[config.mk]
export PLATFORM = ihp-sg13g2
export DESIGN_NAME = ccp_fill_ctrl_tx
export DESIGN_NICKNAME = d
export VERILOG_FILES = /design/src/rtl/ccp_fill_pkg.sv /design/src/rtl/ccp_fill_req_fifo.sv /design/src/rtl/ccp_fill_ctrl_tx.sv
export SDC_FILE = /design/constraint.sdc
export NUM_CORES = 1
export LEC_CHECK = 0
export BUFFER_PORTS_ARGS = -buffer_cell sg13g2_buf_2
export CELL_PAD_IN_SITES_DETAIL_PLACEMENT = 1
export CELL_PAD_IN_SITES_GLOBAL_PLACEMENT = 1
export CORE_ASPECT_RATIO = 1.25
export CORE_MARGIN = 20
export CORE_UTILIZATION = 35
export CTS_BUF_LIST = sg13g2_buf_8
export DETAILED_ROUTE_END_ITERATION = 8
export GPL_TIMING_DRIVEN = 0
export MAX_ROUTING_LAYER = Metal4
export PLACE_DENSITY = 0.71
export SYNTH_ARGS = -nofsm -noshare
export SYNTH_HDL_FRONTEND = slang
export SYNTH_HIERARCHICAL = 1
export SYNTH_SLANG_ARGS = --single-unit
[constraint.sdc]
create_clock -name clk -period 2.7 [get_ports clk]
set_clock_uncertainty 0.05 [all_clocks]
set_input_delay 0.54 -clock clk [delete_from_list [all_inputs] [get_ports clk]]
set_output_delay 0.54 -clock clk [all_outputs]
set_load 0.05 [all_outputs]
[src/rtl/ccp_fill_pkg.sv]
// Shared types and geometry for the CCP fill transmitter.
package ccp_fill_pkg;

  localparam int unsigned N_WAYS          = 2;
  localparam int unsigned WAY_POINTER_W   = $clog2(N_WAYS);
  localparam int unsigned CACHE_STATE_W   = 2;
  localparam int unsigned DATA_W          = 129;
  localparam int unsigned ADDRESS_W       = 32;
  localparam int unsigned BURST_LEN_W     = 2;
  localparam int unsigned MAX_BEAT        = 1 << BURST_LEN_W;
  localparam int unsigned TABLE_ENTRIES   = 64;
  localparam int unsigned TABLE_ENTRIES_W = $clog2(TABLE_ENTRIES);
  localparam int unsigned QUEUE_DEPTH     = 4;

  typedef struct packed {
    logic [TABLE_ENTRIES_W-1:0] id;
    logic [ADDRESS_W-1:0]       address;
    logic [WAY_POINTER_W-1:0]   way;
    logic [CACHE_STATE_W-1:0]   state;
    logic                       security;
    logic [BURST_LEN_W-1:0]     beat;
  } fill_req_t;

  typedef struct packed {
    logic [DATA_W-1:0]          data;
    logic [TABLE_ENTRIES_W-1:0] id;
    logic [ADDRESS_W-1:0]       address;
    logic [WAY_POINTER_W-1:0]   way;
    logic [BURST_LEN_W-1:0]     beat;
  } fill_beat_t;

  // Beat number wraps modulo MAX_BEAT through the natural width truncation.
  function automatic logic [BURST_LEN_W-1:0] beat_at(input logic [BURST_LEN_W-1:0] start,
                                                     input logic [BURST_LEN_W-1:0] cnt);
    return start + cnt;
  endfunction

endpackage

[src/rtl/ccp_fill_req_fifo.sv]
// Queue of accepted fill requests waiting for their data beats.
module ccp_fill_req_fifo
  import ccp_fill_pkg::*;
#(
  parameter int unsigned DEPTH = QUEUE_DEPTH
) (
  input  logic      clk,
  input  logic      reset_n,
  input  logic      push,
  input  fill_req_t push_data,
  input  logic      pop,
  output fill_req_t pop_data,
  output logic      full,
  output logic      empty
);

  localparam int unsigned AW = $clog2(DEPTH);

  fill_req_t       mem [DEPTH];
  logic [AW-1:0]   wr_ptr;
  logic [AW-1:0]   rd_ptr;
  logic [AW:0]     count;

  always_ff @(posedge clk or negedge reset_n) begin
    if (!reset_n) begin
      wr_ptr <= '0;
      rd_ptr <= '0;
      count  <= '0;
    end else begin
      if (push) wr_ptr <= wr_ptr + AW'(1);
      if (pop)  rd_ptr <= rd_ptr + AW'(1);
      unique case ({push, pop})
        2'b10:   count <= count + (AW+1)'(1);
        2'b01:   count <= count - (AW+1)'(1);
        default: count <= count;
      endcase
    end
  end

  always_ff @(posedge clk) begin
    if (push) mem[wr_ptr] <= push_data;
  end

  assign pop_data = mem[rd_ptr];
  assign full     = (count == (AW+1)'(DEPTH));
  assign empty    = (count == '0);

endmodule

[src/rtl/ccp_fill_ctrl_tx.sv]
// CCP fill-interface transmitter: fill-state channel, fill-data channel, busy-id tracking.
// Optional sticky protocol checker built only when CCP_FILL_TX_ERR_CHK_EN is defined.
module ccp_fill_ctrl_tx
  import ccp_fill_pkg::*;
#(
  parameter int unsigned N_WAYS          = ccp_fill_pkg::N_WAYS,
  parameter int unsigned WAY_POINTER_W   = $clog2(N_WAYS),
  parameter int unsigned CACHE_STATE_W   = ccp_fill_pkg::CACHE_STATE_W,
  parameter int unsigned DATA_W          = ccp_fill_pkg::DATA_W,
  parameter int unsigned ADDRESS_W       = ccp_fill_pkg::ADDRESS_W,
  parameter int unsigned BURST_LEN_W     = ccp_fill_pkg::BURST_LEN_W,
  parameter int unsigned TABLE_ENTRIES   = ccp_fill_pkg::TABLE_ENTRIES,
  parameter int unsigned TABLE_ENTRIES_W = $clog2(TABLE_ENTRIES),
  parameter int unsigned QUEUE_DEPTH     = ccp_fill_pkg::QUEUE_DEPTH
) (
  input  logic                       clk,
  input  logic                       reset_n,
  input  logic                       fill_req_valid,
  output logic                       fill_req_ready,
  input  logic [TABLE_ENTRIES_W-1:0] fill_req_id,
  input  logic [ADDRESS_W-1:0]       fill_req_address,
  input  logic [WAY_POINTER_W-1:0]   fill_req_way_num,
  input  logic [CACHE_STATE_W-1:0]   fill_req_state,
  input  logic                       fill_req_security,
  input  logic [BURST_LEN_W-1:0]     fill_req_beat_num,
  input  logic                       beat_in_valid,
  output logic                       beat_in_ready,
  input  logic [DATA_W-1:0]          beat_in_data,
  output logic                       ctrl_fill_valid,
  output logic [ADDRESS_W-1:0]       ctrl_fill_address,
  output logic [WAY_POINTER_W-1:0]   ctrl_fill_way_num,
  output logic [CACHE_STATE_W-1:0]   ctrl_fill_state,
  output logic                       ctrl_fill_security,
  input  logic                       cache_fill_ready,
  output logic                       ctrl_fill_data_valid,
  output logic [DATA_W-1:0]          ctrl_fill_data,
  output logic [TABLE_ENTRIES_W-1:0] ctrl_fill_data_id,
  output logic [ADDRESS_W-1:0]       ctrl_fill_data_address,
  output logic [WAY_POINTER_W-1:0]   ctrl_fill_data_way_num,
  output logic [BURST_LEN_W-1:0]     ctrl_fill_data_beat_num,
  input  logic                       cache_fill_data_ready,
  input  logic                       cache_fill_done,
  input  logic [TABLE_ENTRIES_W-1:0] cache_fill_done_id,
  output logic [TABLE_ENTRIES-1:0]   fill_id_busy_vec,
  output logic                       fill_err
);

  fill_req_t                 req_in;
  fill_req_t                 q_head;
  logic                      q_full;
  logic                      q_empty;
  logic                      q_pop;
  logic                      req_fire;
  logic                      beat_fire;
  logic                      st_free;
  logic                      stage_ld;
  logic                      st_valid;
  fill_req_t                 st_q;
  logic                      dv_q;
  fill_beat_t                dq;
  logic [BURST_LEN_W-1:0]    beat_cnt;
  logic [TABLE_ENTRIES-1:0]  busy_q;
  logic                      q_head_unused;

  assign req_in = '{id:       fill_req_id,
                    address:  fill_req_address,
                    way:      fill_req_way_num,
                    state:    fill_req_state,
                    security: fill_req_security,
                    beat:     fill_req_beat_num};

  // The state slot is free if empty or being handshaken this cycle.
  assign st_free        = !st_valid || cache_fill_ready;
  assign fill_req_ready = st_free && !q_full && !busy_q[fill_req_id] && (fill_req_state != '0);
  assign req_fire       = fill_req_valid && fill_req_ready;

  assign stage_ld       = !dv_q || cache_fill_data_ready;
  assign beat_in_ready  = !q_empty && stage_ld;
  assign beat_fire      = beat_in_valid && beat_in_ready;
  assign q_pop          = beat_fire && (beat_cnt == BURST_LEN_W'(MAX_BEAT - 1));

  ccp_fill_req_fifo #(.DEPTH(QUEUE_DEPTH)) u_req_fifo (
    .clk       (clk),
    .reset_n   (reset_n),
    .push      (req_fire),
    .push_data (req_in),
    .pop       (q_pop),
    .pop_data  (q_head),
    .full      (q_full),
    .empty     (q_empty)
  );

  always_ff @(posedge clk or negedge reset_n) begin
    if (!reset_n) begin
      st_valid <= 1'b0;
      st_q     <= '0;
    end else if (req_fire) begin
      st_valid <= 1'b1;
      st_q     <= req_in;
    end else if (cache_fill_ready) begin
      st_valid <= 1'b0;
    end
  end

  always_ff @(posedge clk or negedge reset_n) begin
    if (!reset_n) begin
      dv_q     <= 1'b0;
      dq       <= '0;
      beat_cnt <= '0;
    end else begin
      if (beat_fire) begin
        dv_q       <= 1'b1;
        dq.data    <= beat_in_data;
        dq.id      <= q_head.id;
        dq.address <= q_head.address;
        dq.way     <= q_head.way;
        dq.beat    <= beat_at(q_head.beat, beat_cnt);
        beat_cnt   <= q_pop ? '0 : beat_cnt + BURST_LEN_W'(1);
      end else if (cache_fill_data_ready) begin
        dv_q <= 1'b0;
      end
    end
  end

  // A new request's set wins over a done clear for the same id (only reachable on a stray done).
  always_ff @(posedge clk or negedge reset_n) begin
    if (!reset_n) begin
      busy_q <= '0;
    end else begin
      if (cache_fill_done) busy_q[cache_fill_done_id] <= 1'b0;
      if (req_fire)        busy_q[fill_req_id]        <= 1'b1;
    end
  end

`ifdef CCP_FILL_TX_ERR_CHK_EN
  logic err_q;
  always_ff @(posedge clk or negedge reset_n) begin
    if (!reset_n) begin
      err_q <= 1'b0;
    end else if ((cache_fill_done && !busy_q[cache_fill_done_id]) ||
                 (fill_req_valid && (fill_req_state == '0))) begin
      err_q <= 1'b1;
    end
  end
  assign fill_err = err_q;
`else
  assign fill_err = 1'b0;
`endif

  assign q_head_unused = ^{q_head.state, q_head.security};

  assign ctrl_fill_valid         = st_valid;
  assign ctrl_fill_address       = st_q.address;
  assign ctrl_fill_way_num       = st_q.way;
  assign ctrl_fill_state         = st_q.state;
  assign ctrl_fill_security      = st_q.security;
  assign ctrl_fill_data_valid    = dv_q;
  assign ctrl_fill_data          = dq.data;
  assign ctrl_fill_data_id       = dq.id;
  assign ctrl_fill_data_address  = dq.address;
  assign ctrl_fill_data_way_num  = dq.way;
  assign ctrl_fill_data_beat_num = dq.beat;
  assign fill_id_busy_vec        = busy_q;

endmodule

==> results of run 1 <==
==> placed cells by master (no fill, tap or decap), drive strengths merged, types with 5 or more instances in the layout <==
| master | count |
|---|---|
| buf | 767 |
| dfrbpq | 445 |
| mux2 | 385 |
| tiehi | 164 |
| o21ai | 138 |
| nand2 | 80 |
| mux4 | 45 |
| nor2 | 17 |
| nand2b | 14 |
| nor2b | 14 |
| nand3 | 13 |
| inv | 11 |
| and2 | 10 |
| a21oi | 8 |
| a22oi | 7 |
| xnor2 | 7 |
| nor3 | 6 |
| xor2 | 5 |
==> layer usage <==
layer   GRT usage  up-vias  wire length [um]
Metal1          -     6641                 -
Metal2      0.199     6349             43500
Metal3      0.155      183             43900
Metal4   0.000598        0              1340
Metal5          -        -                 0
==> worst min-delay path by stage <==
| stage | endpoint | depth (start not counted) |
|---|---|---|
| after floorplan | u_req_fifo/count[2] | 1 |
| after global placement | u_req_fifo/count[2] | 1 |
| after detailed placement | u_req_fifo/count[2] | 1 |
| after CTS | u_req_fifo/count[2] | 1 |
| after global routing | ctrl_fill_data[46] | 2 |
| final | u_req_fifo/count[2] | 1 |
==> per-stage QoR <==
step	std cells	setup WS, ps	utilization
CTS	2142	4.08	0.436
finish	2151	81.9	0.442
floorplan	1471	426	-
detailed placement	2044	-1200	0.415
global route	2151	-1.85	0.442
global placement	1929	-1910	0.407
==> power groups by stage <==
stage / clock [uW] / sequential [uW] / combinational, uW
2_1_floorplan: 0 / 16700 / 3730
3_3_place_gp: 0 / 14200 / 8990
3_5_place_dp: 0 / 14200 / 9230
5_1_grt: 3720 / 14300 / 9930
4_1_cts: 3490 / 14100 / 9400
6_report: 3440 / 14100 / 9410
==> layout make-up <==
cell class              count  area share
flip-flops and latches    445       0.496
multi-input cells         763       0.267
repair buffers            613       0.134
plain buffers              89      0.0392
clock buffers              65      0.0349
tie cells                 165      0.0272
inverters                   8     0.00182
clock inverters             3    0.000371
==> flip-flops by register name, summed over array words and instances, names as in the netlist <==
| register | count |
|---|---|
| u_req_fifo/rd_ptr | 2 |
| ctrl_fill_way_num | 1 |
| ctrl_fill_data_beat_num | 2 |
| beat_cnt | 2 |
| ctrl_fill_address | 32 |
| ctrl_fill_security | 1 |
| ctrl_fill_data_address | 32 |
| ctrl_fill_state | 2 |
| fill_id_busy_vec | 64 |
| u_req_fifo/mem | 164 |
| u_req_fifo/count | 3 |
| ctrl_fill_valid | 1 |
| u_req_fifo/wr_ptr | 2 |
| ctrl_fill_data_id | 6 |
| ctrl_fill_data_valid | 1 |
| ctrl_fill_data_way_num | 1 |
| ctrl_fill_data | 129 |
==> timing repair <==
action | in CTS | in global routing
setup buffers | 30 | 15
pin swaps | 5 | 10
setup endpoints to repair | 191 | 129
gates resized for setup | 69 | 37
endpoints found under the hold margin | 0 | 0
==> critical path, stage by stage <==
cell and delay (ps):
buf_4 90, buf_8 80, buf_16 70, buf_8 70
buf_8 80, mux4_1 250, a22oi_1 110, and4_1 190
buf_1 80, nand3_1 180, buf_8 150, inv_16 40
buf_16 70, buf_16 60, buf_8 80, inv_2 30
nor3_2 110, buf_8 140, buf_16 80, buf_2 80
mux2_1 160
==> flow_summary.html, run 1 <==
<table>
<tr><th>Metric</th><th>Value</th></tr>
<tr><th colspan="2">Global route</th></tr>
<tr><td>Global routing usage summed across all routing layers</td><td>0.121</td></tr>
<tr><td>Via count of the first global-routing pass</td><td>14.7k</td></tr>
<tr><td>Total overflow reported by the global router</td><td>0</td></tr>
<tr><td>Global-route wire length before repair</td><td>126000 um</td></tr>
<tr><td>Largest net degree at the start of global routing</td><td>9</td></tr>
<tr><td>Number of antenna violations at the first check in global routing</td><td>0</td></tr>
<tr><th colspan="2">Route</th></tr>
<tr><td>Detailed-routing iteration count for the pre-antenna-repair pass</td><td>4</td></tr>
<tr><td>Overall routed net length</td><td>88700 um</td></tr>
<tr><td>Routed wirelength normalized by instance count</td><td>41.2 um</td></tr>
<tr><td>Via total after detailed routing</td><td>13.2k</td></tr>
<tr><td>Residual DRC</td><td>0</td></tr>
<tr><td>Post-route ant nets</td><td>0</td></tr>
<tr><td>Number of vias per cell</td><td>6.12</td></tr>
<tr><td>DRC violation total after the first TritonRoute iteration</td><td>618</td></tr>
<tr><th colspan="2">CTS</th></tr>
<tr><td>Hold bufs inserted after CTS</td><td>0</td></tr>
<tr><td>Largest buffer count on any clock path</td><td>3</td></tr>
<tr><td>TritonCTS clock tree</td><td>done</td></tr>
<tr><td>Num CTS Buffers</td><td>65</td></tr>
<tr><td>Root cell of the clock tree</td><td>buf_8</td></tr>
<tr><td>Deepest level of the CTS H-tree</td><td>3</td></tr>
<tr><td>Latest clock arrival within the worst-skew pair</td><td>340 ps</td></tr>
<tr><td>Clock-pin slew of the registers on the worst-case setup and hold paths</td><td>30 ps</td></tr>
<tr><td>Number of clock sinks seen by CTS</td><td>445</td></tr>
<tr><th colspan="2">Outcome</th></tr>
<tr><td>Outcome</td><td>completed</td></tr>
<tr><th colspan="2">Setup path</th></tr>
<tr><td>Worst path arrival time</td><td>2780 ps</td></tr>
<tr><td>Kind of start point of the critical path</td><td>input port</td></tr>
<tr><td>Type of element capturing the critical path</td><td>flop</td></tr>
<tr><td>Worst path required time</td><td>2860 ps</td></tr>
<tr><td>Critical path class</td><td>in2reg</td></tr>
<tr><td>Capture instance of the worst register-to-register path</td><td>u_req_fifo/count[1]</td></tr>
<tr><td>Worst-case register-to-register setup slack</td><td>270 ps</td></tr>
<tr><td>Critical path launch point</td><td>fill_req_id[1]</td></tr>
<tr><td>Beginning of the worst register-to-register path</td><td>u_req_fifo/count[1]</td></tr>
<tr><td>CP Capture Point</td><td>u_req_fifo/mem[0][16]</td></tr>
<tr><td>Cell depth of the worst flop-to-flop path</td><td>12</td></tr>
<tr><td>Crit path max fanout</td><td>8</td></tr>
<tr><th colspan="2">Finish</th></tr>
<tr><td>NumNets Final</td><td>2336</td></tr>
<tr><td>Antenna Cells</td><td>0</td></tr>
<tr><td>Seq. cell area</td><td>21800 sq um</td></tr>
<tr><td>Footprint of the multi-input gates</td><td>11700 sq um</td></tr>
<tr><td>Area delta synth-&gt;final</td><td>25.1%</td></tr>
<tr><td>Finished layout cell area</td><td>44000 sq um</td></tr>
<tr><td>Share of post-route cells with drive strength above 1</td><td>0.293</td></tr>
<tr><td>Layout filler cell count</td><td>6257</td></tr>
<tr><th colspan="2">Floorplan</th></tr>
<tr><td>Die area</td><td>128000 sq um</td></tr>
<tr><td>Well-Tap Cells</td><td>0</td></tr>
<tr><td>Core Box Area</td><td>99600 sq um</td></tr>
<tr><td>Die X-Extent</td><td>323 um</td></tr>
<tr><td>Starting density of the core</td><td>0.353</td></tr>
<tr><td>Number of rows created at floorplan</td><td>93</td></tr>
<tr><td>Y dimension of the die</td><td>394 um</td></tr>
<tr><td>Total I/O pin count</td><td>461</td></tr>
<tr><th colspan="2">Pwr</th></tr>
<tr><td>Total net switching power</td><td>8020 uW</td></tr>
<tr><td>Comb power frac</td><td>0.349</td></tr>
<tr><td>Seq pwr share</td><td>0.523</td></tr>
<tr><td>Share of total power in the clock network</td><td>0.128</td></tr>
<tr><td>P_int</td><td>18900 uW</td></tr>
<tr><td>Net switching fraction of the power</td><td>0.298</td></tr>
<tr><td>LEAKAGE</td><td>3.64 uW</td></tr>
<tr><td>Worst VDD drop</td><td>5510 uV</td></tr>
<tr><td>Power Total</td><td>26900 uW</td></tr>
<tr><td>Cell area power density</td><td>613 nW/um^2</td></tr>
<tr><th colspan="2">STA</th></tr>
<tr><td>Worst hold-check slack</td><td>252 ps</td></tr>
<tr><td>Worst relative slew slack</td><td>0.749</td></tr>
<tr><td>Setup TNS</td><td>0 ps</td></tr>
<tr><td>Final count of hold timing violations</td><td>0</td></tr>
<tr><td>Transition time at the pin with the least slew margin</td><td>630 ps</td></tr>
<tr><td>Portion of the clock cycle consumed by the worst path in the final layout</td><td>0.970</td></tr>
<tr><td>Number of pins exceeding their max-slew limit in the final report</td><td>0</td></tr>
<tr><td>Crit path time final</td><td>2620 ps</td></tr>
<tr><td>Total setup violations reported at the end of the flow</td><td>0</td></tr>
<tr><td>F_max</td><td>0.382 GHz</td></tr>
<tr><td>Pins over their fanout limit</td><td>0</td></tr>
<tr><th colspan="2">Logic synthesis</th></tr>
<tr><td>Count of synthesis-stage warnings from yosys</td><td>4</td></tr>
<tr><td>Post-Syn Area per Cell</td><td>26.9 sq um</td></tr>
<tr><td>Cell count after synthesis</td><td>1308</td></tr>
<tr><td>Cell Area, Synth</td><td>35100 sq um</td></tr>
<tr><th colspan="2">Placed design</th></tr>
<tr><td>Half-perimeter wire length after detailed placement</td><td>68900 um</td></tr>
<tr><td>Placement-stage cell area</td><td>41300 sq um</td></tr>
<tr><td>Total of buffers placed on input and output ports</td><td>458</td></tr>
<tr><td>Routability congestion estimate</td><td>0.693</td></tr>
<tr><th colspan="2">Hold path</th></tr>
<tr><td>Start point of the worst min-delay path</td><td>u_req_fifo/count[2]</td></tr>
<tr><td>Hold WC Path Type</td><td>reg2reg</td></tr>
<tr><th colspan="2">Run</th></tr>
<tr><td>Max cap viols</td><td>0</td></tr>
</table>
Note: power is estimated with default switching activity, not from simulation.
==> run 2: changes to the inputs <==
--- a/config.mk
+++ b/config.mk
@@ -13,7 +13,6 @@
 export CORE_UTILIZATION = 35
 export CTS_BUF_LIST = sg13g2_buf_8
 export DETAILED_ROUTE_END_ITERATION = 8
-export GPL_TIMING_DRIVEN = 0
 export MAX_ROUTING_LAYER = Metal4
 export PLACE_DENSITY = 0.71
 export SYNTH_ARGS = -nofsm -noshare
==> run 2 against run 1 <==
Against the previous run:
- the run now ends with max-fanout violations unresolved
- final area is 3.5% lower
- combinational power down 5.8%
- setup slack improved by 110 ps
- total power about the same
- register-to-register slack improved by 350 ps
- via count shrank 2.9%
- wire length fell by 6.6%
- highest routed layer unchanged
==> flow_summary.html, run 2 (synthesis results as in run 1) <==
<table>
<tr><th>Metric</th><th>Value</th></tr>
<tr><th colspan="2">Outcome</th></tr>
<tr><td>Outcome</td><td>complete, but fails checks</td></tr>
<tr><td>Failing checks</td><td>max-fanout violations</td></tr>
<tr><th colspan="2">Setup path</th></tr>
<tr><td>Kind of start point of the critical path</td><td>input port</td></tr>
<tr><td>Worst path arrival time</td><td>1920 ps (-860 ps)</td></tr>
<tr><td>CP Capture Point</td><td>fill_req_ready</td></tr>
<tr><td>Capture instance of the worst register-to-register path</td><td>fill_id_busy_vec[23]</td></tr>
<tr><td>Worst path required time</td><td>2110 ps (-750 ps)</td></tr>
<tr><td>Worst-case register-to-register setup slack</td><td>620 ps (+350 ps)</td></tr>
<tr><td>Crit path max fanout</td><td>8 (unchanged)</td></tr>
<tr><td>Type of element capturing the critical path</td><td>output pin</td></tr>
<tr><td>Critical path launch point</td><td>fill_req_id[0]</td></tr>
<tr><td>Beginning of the worst register-to-register path</td><td>fill_id_busy_vec[54]</td></tr>
<tr><td>Cell depth of the worst flop-to-flop path</td><td>10 (-2)</td></tr>
<tr><td>Critical path class</td><td>in2out</td></tr>
<tr><th colspan="2">Route</th></tr>
<tr><td>Overall routed net length</td><td>82800 um (-6.6%)</td></tr>
<tr><td>Routed wirelength normalized by instance count</td><td>39.4 um (-4.3%)</td></tr>
<tr><td>Residual DRC</td><td>0 (unchanged)</td></tr>
<tr><td>DRC violation total after the first TritonRoute iteration</td><td>474 (-23%)</td></tr>
<tr><td>Metal4 layer wire length in the routed design</td><td>1390 um (+4.1%)</td></tr>
<tr><td>Detailed-routing iteration count for the pre-antenna-repair pass</td><td>7 (+3)</td></tr>
<tr><td>Post-route ant nets</td><td>0 (unchanged)</td></tr>
<tr><td>Total routed wire length on the Metal2 layer</td><td>40200 um (-7.6%)</td></tr>
<tr><td>Via total after detailed routing</td><td>12.8k (-2.9%)</td></tr>
<tr><td>Total Metal3 wirelength after detailed routing</td><td>41200 um (-6.0%)</td></tr>
<tr><td>Number of vias per cell</td><td>6.09 (-0.53%)</td></tr>
<tr><th colspan="2">Global route</th></tr>
<tr><td>Via count of the first global-routing pass</td><td>14.4k (-1.9%)</td></tr>
<tr><td>Total overflow reported by the global router</td><td>0 (unchanged)</td></tr>
<tr><td>Global-route wire length before repair</td><td>119000 um (-4.8%)</td></tr>
<tr><td>Global routing usage on Metal2</td><td>0.188 (-0.0107)</td></tr>
<tr><td>Most utilized layer in the global route result</td><td>Metal2</td></tr>
<tr><td>Largest net degree at the start of global routing</td><td>17 (+8)</td></tr>
<tr><td>Global routing usage summed across all routing layers</td><td>0.114 (-0.00699)</td></tr>
<tr><td>Global Route Metal4 Usage</td><td>0.000632 (+0.0000332)</td></tr>
<tr><td>Number of antenna violations at the first check in global routing</td><td>0 (unchanged)</td></tr>
<tr><td>GR Layer Usage Metal3</td><td>0.145 (-0.00962)</td></tr>
<tr><th colspan="2">Finish</th></tr>
<tr><td>Seq. cell area</td><td>21800 sq um (unchanged)</td></tr>
<tr><td>Footprint of the multi-input gates</td><td>11700 sq um (about the same)</td></tr>
<tr><td>Share of post-route cells with drive strength above 1</td><td>0.281 (-0.0123)</td></tr>
<tr><td>Layout filler cell count</td><td>6339 (+1.3%)</td></tr>
<tr><td>Post-Route Utilization</td><td>0.426 (-0.0156)</td></tr>
<tr><td>Biggest register</td><td>u_req_fifo/mem</td></tr>
<tr><td>Commonest non-fill, non-tap cells in the layout</td><td>buf_2, dfrbpq_1, mux2_1</td></tr>
<tr><td>Antenna Cells</td><td>0 (unchanged)</td></tr>
<tr><td>Area delta synth-&gt;final</td><td>20.7%</td></tr>
<tr><td>Most common cell after layout, fill and taps aside</td><td>buf_2</td></tr>
<tr><td>Flip-flop count of the largest register after layout</td><td>164 (unchanged)</td></tr>
<tr><td>NumNets Final</td><td>2275 (-2.6%)</td></tr>
<tr><th colspan="2">Floorplan</th></tr>
<tr><td>Number of rows created at floorplan</td><td>93 (unchanged)</td></tr>
<tr><td>Core Box Area</td><td>99600 sq um (unchanged)</td></tr>
<tr><td>Well-Tap Cells</td><td>0 (unchanged)</td></tr>
<tr><td>Total I/O pin count</td><td>461 (unchanged)</td></tr>
<tr><td>Y dimension of the die</td><td>394 um (unchanged)</td></tr>
<tr><td>Starting density of the core</td><td>0.353 (unchanged)</td></tr>
<tr><td>Die area</td><td>128000 sq um (unchanged)</td></tr>
<tr><td>Die X-Extent</td><td>323 um (unchanged)</td></tr>
<tr><th colspan="2">CTS</th></tr>
<tr><td>Latest clock arrival within the worst-skew pair</td><td>360 ps (+20 ps)</td></tr>
<tr><td>Gates resized, CTS repair</td><td>0 (-100%)</td></tr>
<tr><td>Root cell of the clock tree</td><td>buf_8</td></tr>
<tr><td>Largest buffer count on any clock path</td><td>3 (unchanged)</td></tr>
<tr><td>Hold bufs inserted after CTS</td><td>0 (unchanged)</td></tr>
<tr><td>Number of clock sinks seen by CTS</td><td>445 (unchanged)</td></tr>
<tr><td>Buffer count from post-CTS setup fixing</td><td>0 (-100%)</td></tr>
<tr><td>Deepest level of the CTS H-tree</td><td>4 (+1)</td></tr>
<tr><td>Clock-pin slew of the registers on the worst-case setup and hold paths</td><td>30 ps (about the same)</td></tr>
<tr><td>TritonCTS clock tree</td><td>done</td></tr>
<tr><td>Num CTS Buffers</td><td>74 (+14%)</td></tr>
<tr><th colspan="2">Hold path</th></tr>
<tr><td>Hold WC Path Type</td><td>reg2reg</td></tr>
<tr><th colspan="2">STA</th></tr>
<tr><td>Crit path time final</td><td>2510 ps (-111 ps)</td></tr>
<tr><td>Final count of hold timing violations</td><td>0 (unchanged)</td></tr>
<tr><td>Transition time at the pin with the least slew margin</td><td>664 ps (+33.2 ps)</td></tr>
<tr><td>Number of pins exceeding their max-slew limit in the final report</td><td>0 (unchanged)</td></tr>
<tr><td>Setup TNS</td><td>0 ps (unchanged)</td></tr>
<tr><td>Setup repair after global routing missed its margin</td><td>no</td></tr>
<tr><td>Worst relative slew slack</td><td>0.735 (-0.0133)</td></tr>
<tr><td>Portion of the clock cycle consumed by the worst path in the final layout</td><td>0.928 (-0.0412)</td></tr>
<tr><td>Pins over their fanout limit</td><td>1 (+1)</td></tr>
<tr><td>Total setup violations reported at the end of the flow</td><td>0 (unchanged)</td></tr>
<tr><td>Worst hold-check slack</td><td>246 ps (-6.93 ps)</td></tr>
<tr><td>Final worst setup slack</td><td>193 ps (+111 ps)</td></tr>
<tr><td>F_max</td><td>0.399 GHz (+4.4%)</td></tr>
<tr><th colspan="2">Pwr</th></tr>
<tr><td>Power Total</td><td>26900 uW (about the same)</td></tr>
<tr><td>Cell area power density</td><td>635 nW/um^2 (+3.7%)</td></tr>
<tr><td>Worst VDD drop</td><td>8990 uV (+63%)</td></tr>
<tr><td>LEAKAGE</td><td>3.70 uW (+1.7%)</td></tr>
<tr><th colspan="2">Placed design</th></tr>
<tr><td>Total of buffers placed on input and output ports</td><td>459 (+0.22%)</td></tr>
<tr><td>DP Worst Slack</td><td>-36.9 ps (+1160 ps)</td></tr>
<tr><td>Half-perimeter wire length after detailed placement</td><td>65200 um (-5.2%)</td></tr>
<tr><td>Routability congestion estimate</td><td>0.687 (-0.88%)</td></tr>
<tr><th colspan="2">Run</th></tr>
<tr><td>Max cap viols</td><td>0 (unchanged)</td></tr>
</table>
-- run 2: cell count changes in the layout (fill, tap and decap cells not counted), sizes merged --
cell and delta:
inv +2, buf -54
-- run 2: area by class of cell --
cell class / instances / share of cell area
clock buffers: 81 / 0.0450
clock inverters: 5 / 0.000898
inverters: 8 / 0.00133
multi-input cells: 763 / 0.276
flip-flops and latches: 445 / 0.514
tie cells: 165 / 0.0282
repair buffers: 632 / 0.134
-- run 2: per-layer routing --
metal	share of wire	up-vias
Metal1	-	6503
Metal2	0.49	6098
Metal3	0.50	186
Metal4	0.017	0
Metal5	0	-
-- run 2: metrics by stage --
step                std cells  cell area, sq um
floorplan                1471             36300
global placement         2013             40500
detailed placement       2013             40500
CTS                      2099             42400
global route             2099             42400
finish                   2099             42400
-- run 2: worst min path at each step --
stage / from / to / cells after the start
after detailed placement: u_req_fifo/count[2] / u_req_fifo/count[2] / 1
after global placement: u_req_fifo/count[2] / u_req_fifo/count[2] / 1
after CTS: u_req_fifo/count[2] / u_req_fifo/count[2] / 1
final: u_req_fifo/count[2] / u_req_fifo/count[2] / 1
after floorplan: u_req_fifo/count[2] / u_req_fifo/count[2] / 1
after global routing: beat_in_data[128] / ctrl_fill_data[128] / 2
-- run 2: worst max-delay path, cell delays in order --
cell and delay, ps:
buf_2 130, buf_1 160, mux2_1 190, mux4_1 210, a22oi_1 100, and4_1 180
nand2_1 140, inv_1 100, buf_2 160
-- run 2: report_power, final --
group          switching (uW)  internal (uW)
logic                    5130           3730
registers                1120          13000
clock network            1710           2210
==> run 3: changes to the inputs <==
--- a/config.mk
+++ b/config.mk
@@ -15,6 +15,7 @@
 export DETAILED_ROUTE_END_ITERATION = 8
 export MAX_ROUTING_LAYER = Metal4
 export PLACE_DENSITY = 0.71
+export REMOVE_ABC_BUFFERS = 1
 export SYNTH_ARGS = -nofsm -noshare
 export SYNTH_HDL_FRONTEND = slang
 export SYNTH_HIERARCHICAL = 1
==> run 3 against run 2 <==
Against the previous run:
- the flow still finishes with violations (max-fanout violations)
- non-clock buffer count grew 10
- register-to-register slack improved by 50 ps
- utilization is 0.097 points higher
- critical endpoint unchanged
- count of clock-buffer cells in the layout increased by 1
- largest cell class unchanged
==> flow_summary.html, run 3 (synthesis results as in run 1) <==
<table>
<tr><th>Metric</th><th>Value</th></tr>
<tr><th colspan="2">CTS</th></tr>
<tr><td>Num CTS Buffers</td><td>74 (unchanged)</td></tr>
<tr><td>Latest clock arrival within the worst-skew pair</td><td>360 ps (about the same)</td></tr>
<tr><td>Deepest level of the CTS H-tree</td><td>4 (unchanged)</td></tr>
<tr><td>Gates resized, CTS repair</td><td>0 (unchanged)</td></tr>
<tr><td>Buffer count from post-CTS setup fixing</td><td>0 (unchanged)</td></tr>
<tr><td>TritonCTS clock tree</td><td>done</td></tr>
<tr><td>Root cell of the clock tree</td><td>buf_8</td></tr>
<tr><td>Largest buffer count on any clock path</td><td>3 (unchanged)</td></tr>
<tr><td>Number of clock sinks seen by CTS</td><td>445 (unchanged)</td></tr>
<tr><td>Hold bufs inserted after CTS</td><td>0 (unchanged)</td></tr>
<tr><td>Clock-pin slew of the registers on the worst-case setup and hold paths</td><td>30 ps (about the same)</td></tr>
<tr><th colspan="2">STA</th></tr>
<tr><td>Worst relative slew slack</td><td>0.738 (+0.00267)</td></tr>
<tr><td>Transition time at the pin with the least slew margin</td><td>657 ps (-6.68 ps)</td></tr>
<tr><td>F_max</td><td>0.387 GHz (-3.0%)</td></tr>
<tr><td>Worst hold-check slack</td><td>241 ps (-4.86 ps)</td></tr>
<tr><td>Number of pins exceeding their max-slew limit in the final report</td><td>0 (unchanged)</td></tr>
<tr><td>Setup repair after global routing missed its margin</td><td>no</td></tr>
<tr><td>Pins over their fanout limit</td><td>1 (unchanged)</td></tr>
<tr><td>Portion of the clock cycle consumed by the worst path in the final layout</td><td>0.957 (+0.0283)</td></tr>
<tr><td>Crit path time final</td><td>2580 ps (+76.4 ps)</td></tr>
<tr><td>Final count of hold timing violations</td><td>0 (unchanged)</td></tr>
<tr><td>Total setup violations reported at the end of the flow</td><td>0 (unchanged)</td></tr>
<tr><th colspan="2">Pwr</th></tr>
<tr><td>Worst VDD drop</td><td>6490 uV (-28%)</td></tr>
<tr><td>LEAKAGE</td><td>3.69 uW (-0.24%)</td></tr>
<tr><td>Cell area power density</td><td>635 nW/um^2 (about the same)</td></tr>
<tr><th colspan="2">Route</th></tr>
<tr><td>Total routed wire length on the Metal2 layer</td><td>39600 um (-1.5%)</td></tr>
<tr><td>Via total after detailed routing</td><td>12.8k (-0.031%)</td></tr>
<tr><td>Number of vias per cell</td><td>6.06 (-0.46%)</td></tr>
<tr><td>Routed wirelength normalized by instance count</td><td>39.6 um (+0.49%)</td></tr>
<tr><td>Total Metal3 wirelength after detailed routing</td><td>42600 um (+3.3%)</td></tr>
<tr><td>Residual DRC</td><td>0 (unchanged)</td></tr>
<tr><td>Post-route ant nets</td><td>0 (unchanged)</td></tr>
<tr><td>Metal4 layer wire length in the routed design</td><td>1380 um (-1.0%)</td></tr>
<tr><td>Overall routed net length</td><td>83600 um (+0.92%)</td></tr>
<tr><td>DRC violation total after the first TritonRoute iteration</td><td>570 (+20%)</td></tr>
<tr><td>Detailed-routing iteration count for the pre-antenna-repair pass</td><td>4 (-3)</td></tr>
<tr><th colspan="2">Placed design</th></tr>
<tr><td>Routability congestion estimate</td><td>0.687 (about the same)</td></tr>
<tr><td>Placement-stage cell area</td><td>40500 sq um (+0.19%)</td></tr>
<tr><td>Count of placed standard cells including taps</td><td>2023 (+0.50%)</td></tr>
<tr><td>Half-perimeter wire length after detailed placement</td><td>66300 um (+1.6%)</td></tr>
<tr><td>Total of buffers placed on input and output ports</td><td>459 (unchanged)</td></tr>
<tr><th colspan="2">Setup path</th></tr>
<tr><td>Kind of start point of the critical path</td><td>input port</td></tr>
<tr><td>Worst path arrival time</td><td>1990 ps (+70 ps)</td></tr>
<tr><td>Type of element capturing the critical path</td><td>output pin</td></tr>
<tr><td>Critical path launch point</td><td>fill_req_id[0]</td></tr>
<tr><td>Cell depth of the worst flop-to-flop path</td><td>12 (+2)</td></tr>
<tr><td>Worst-case register-to-register setup slack</td><td>670 ps (+50 ps)</td></tr>
<tr><td>Beginning of the worst register-to-register path</td><td>fill_id_busy_vec[49]</td></tr>
<tr><td>CP Capture Point</td><td>fill_req_ready</td></tr>
<tr><td>Capture instance of the worst register-to-register path</td><td>u_req_fifo/mem[0][17]</td></tr>
<tr><td>Worst path required time</td><td>2110 ps (about the same)</td></tr>
<tr><td>Critical path class</td><td>in2out</td></tr>
<tr><td>Crit path max fanout</td><td>8 (unchanged)</td></tr>
<tr><th colspan="2">Global route</th></tr>
<tr><td>Largest net degree at the start of global routing</td><td>17 (unchanged)</td></tr>
<tr><td>Global-route wire length before repair</td><td>119000 um (-0.48%)</td></tr>
<tr><td>Via count of the first global-routing pass</td><td>14.3k (-0.42%)</td></tr>
<tr><td>Total overflow reported by the global router</td><td>0 (unchanged)</td></tr>
<tr><td>Global routing usage summed across all routing layers</td><td>0.114 (+0.000123)</td></tr>
<tr><td>Number of antenna violations at the first check in global routing</td><td>0 (unchanged)</td></tr>
<tr><th colspan="2">Floorplan</th></tr>
<tr><td>Die X-Extent</td><td>323 um (unchanged)</td></tr>
<tr><td>Y dimension of the die</td><td>394 um (unchanged)</td></tr>
<tr><td>Core Box Area</td><td>99600 sq um (unchanged)</td></tr>
<tr><td>Number of rows created at floorplan</td><td>93 (unchanged)</td></tr>
<tr><td>Starting density of the core</td><td>0.353 (unchanged)</td></tr>
<tr><td>Well-Tap Cells</td><td>0 (unchanged)</td></tr>
<tr><td>Die area</td><td>128000 sq um (unchanged)</td></tr>
<tr><td>Total I/O pin count</td><td>461 (unchanged)</td></tr>
<tr><th colspan="2">Outcome</th></tr>
<tr><td>Outcome</td><td>complete, but fails checks</td></tr>
<tr><td>Failing checks</td><td>max-fanout violations</td></tr>
<tr><th colspan="2">Finish</th></tr>
<tr><td>Area delta synth-&gt;final</td><td>21.0%</td></tr>
<tr><td>Most common cell after layout, fill and taps aside</td><td>buf_2</td></tr>
<tr><td>Antenna Cells</td><td>0 (unchanged)</td></tr>
<tr><td>Flip-flop count of the largest register after layout</td><td>164 (unchanged)</td></tr>
<tr><td>Post-Route Utilization</td><td>0.427 (+0.000966)</td></tr>
<tr><td>Biggest register</td><td>u_req_fifo/mem</td></tr>
<tr><td>Filler-free cell count of the finished design</td><td>2108 (+0.43%)</td></tr>
<tr><td>Finished layout cell area</td><td>42500 sq um (+0.23%)</td></tr>
<tr><td>Commonest non-fill, non-tap cells in the layout</td><td>buf_2, dfrbpq_1, mux2_1</td></tr>
<tr><td>Share of post-route cells with drive strength above 1</td><td>0.284 (+0.00307)</td></tr>
<tr><td>NumNets Final</td><td>2285 (+0.44%)</td></tr>
<tr><th colspan="2">Run</th></tr>
<tr><td>Max cap viols</td><td>0 (unchanged)</td></tr>
<tr><th colspan="2">Hold path</th></tr>
<tr><td>Hold WC Path Type</td><td>reg2reg</td></tr>
</table>
-- run 3: metrics by stage --
step | power (uW) | worst slack [ps] | setup TNS (ps)
after global placement | 23100 | 39.2 | 0
final | 27000 | 117 | 0
after detailed placement | 23200 | 14.0 | 0
after global routing | 28100 | 22.2 | 0
after floorplan | 20800 | -1870 | -355720
after CTS | 27200 | 56.2 | 0
-- run 3: routing by layer --
layer | GRT usage | part of all wire
Metal3 | 0.149 | 0.51
Metal2 | 0.184 | 0.47
Metal4 | 0.000632 | 0.017
Metal5 | - | 0
-- run 3: final cells by class --
class,count,area [sq um]
fill,6337,57000
sequential,445,21800
multi-input combinational,763,11700
timing repair buffer,642,5770
clock buffer,82,1930
tie,165,1200
inverter,8,56.2
clock inverter,3,29.0
-- run 3: worst min-delay path by stage --
stage                              from                  end  slack (ps)  cells past startpoint
finish              u_req_fifo/count[2]  u_req_fifo/count[2]         240                      1
detailed placement  u_req_fifo/count[2]  u_req_fifo/count[2]         240                      1
floorplan           u_req_fifo/count[2]  u_req_fifo/count[2]         220                      1
CTS                 u_req_fifo/count[2]  u_req_fifo/count[2]         250                      1
global route          beat_in_data[105]  ctrl_fill_data[105]         260                      2
global placement    u_req_fifo/count[2]  u_req_fifo/count[2]         230                      1
-- run 3: worst max-delay path: stages --
cell and delay (ps):
buf_2 120, buf_1 210, mux2_1 200, a22oi_1 100
nand3_1 120, a221oi_1 250, nand2_2 210, inv_1 80
buf_2 160
-- run 3: report_power, final --
| group | internal [uW] | total, uW | switching [uW] |
|---|---|---|---|
| clock network | 2240 | 3940 | 1690 |
| logic | 3740 | 8890 | 5150 |
| registers | 13000 | 14200 | 1140 |
| total | 19000 | 27000 | 7970 |
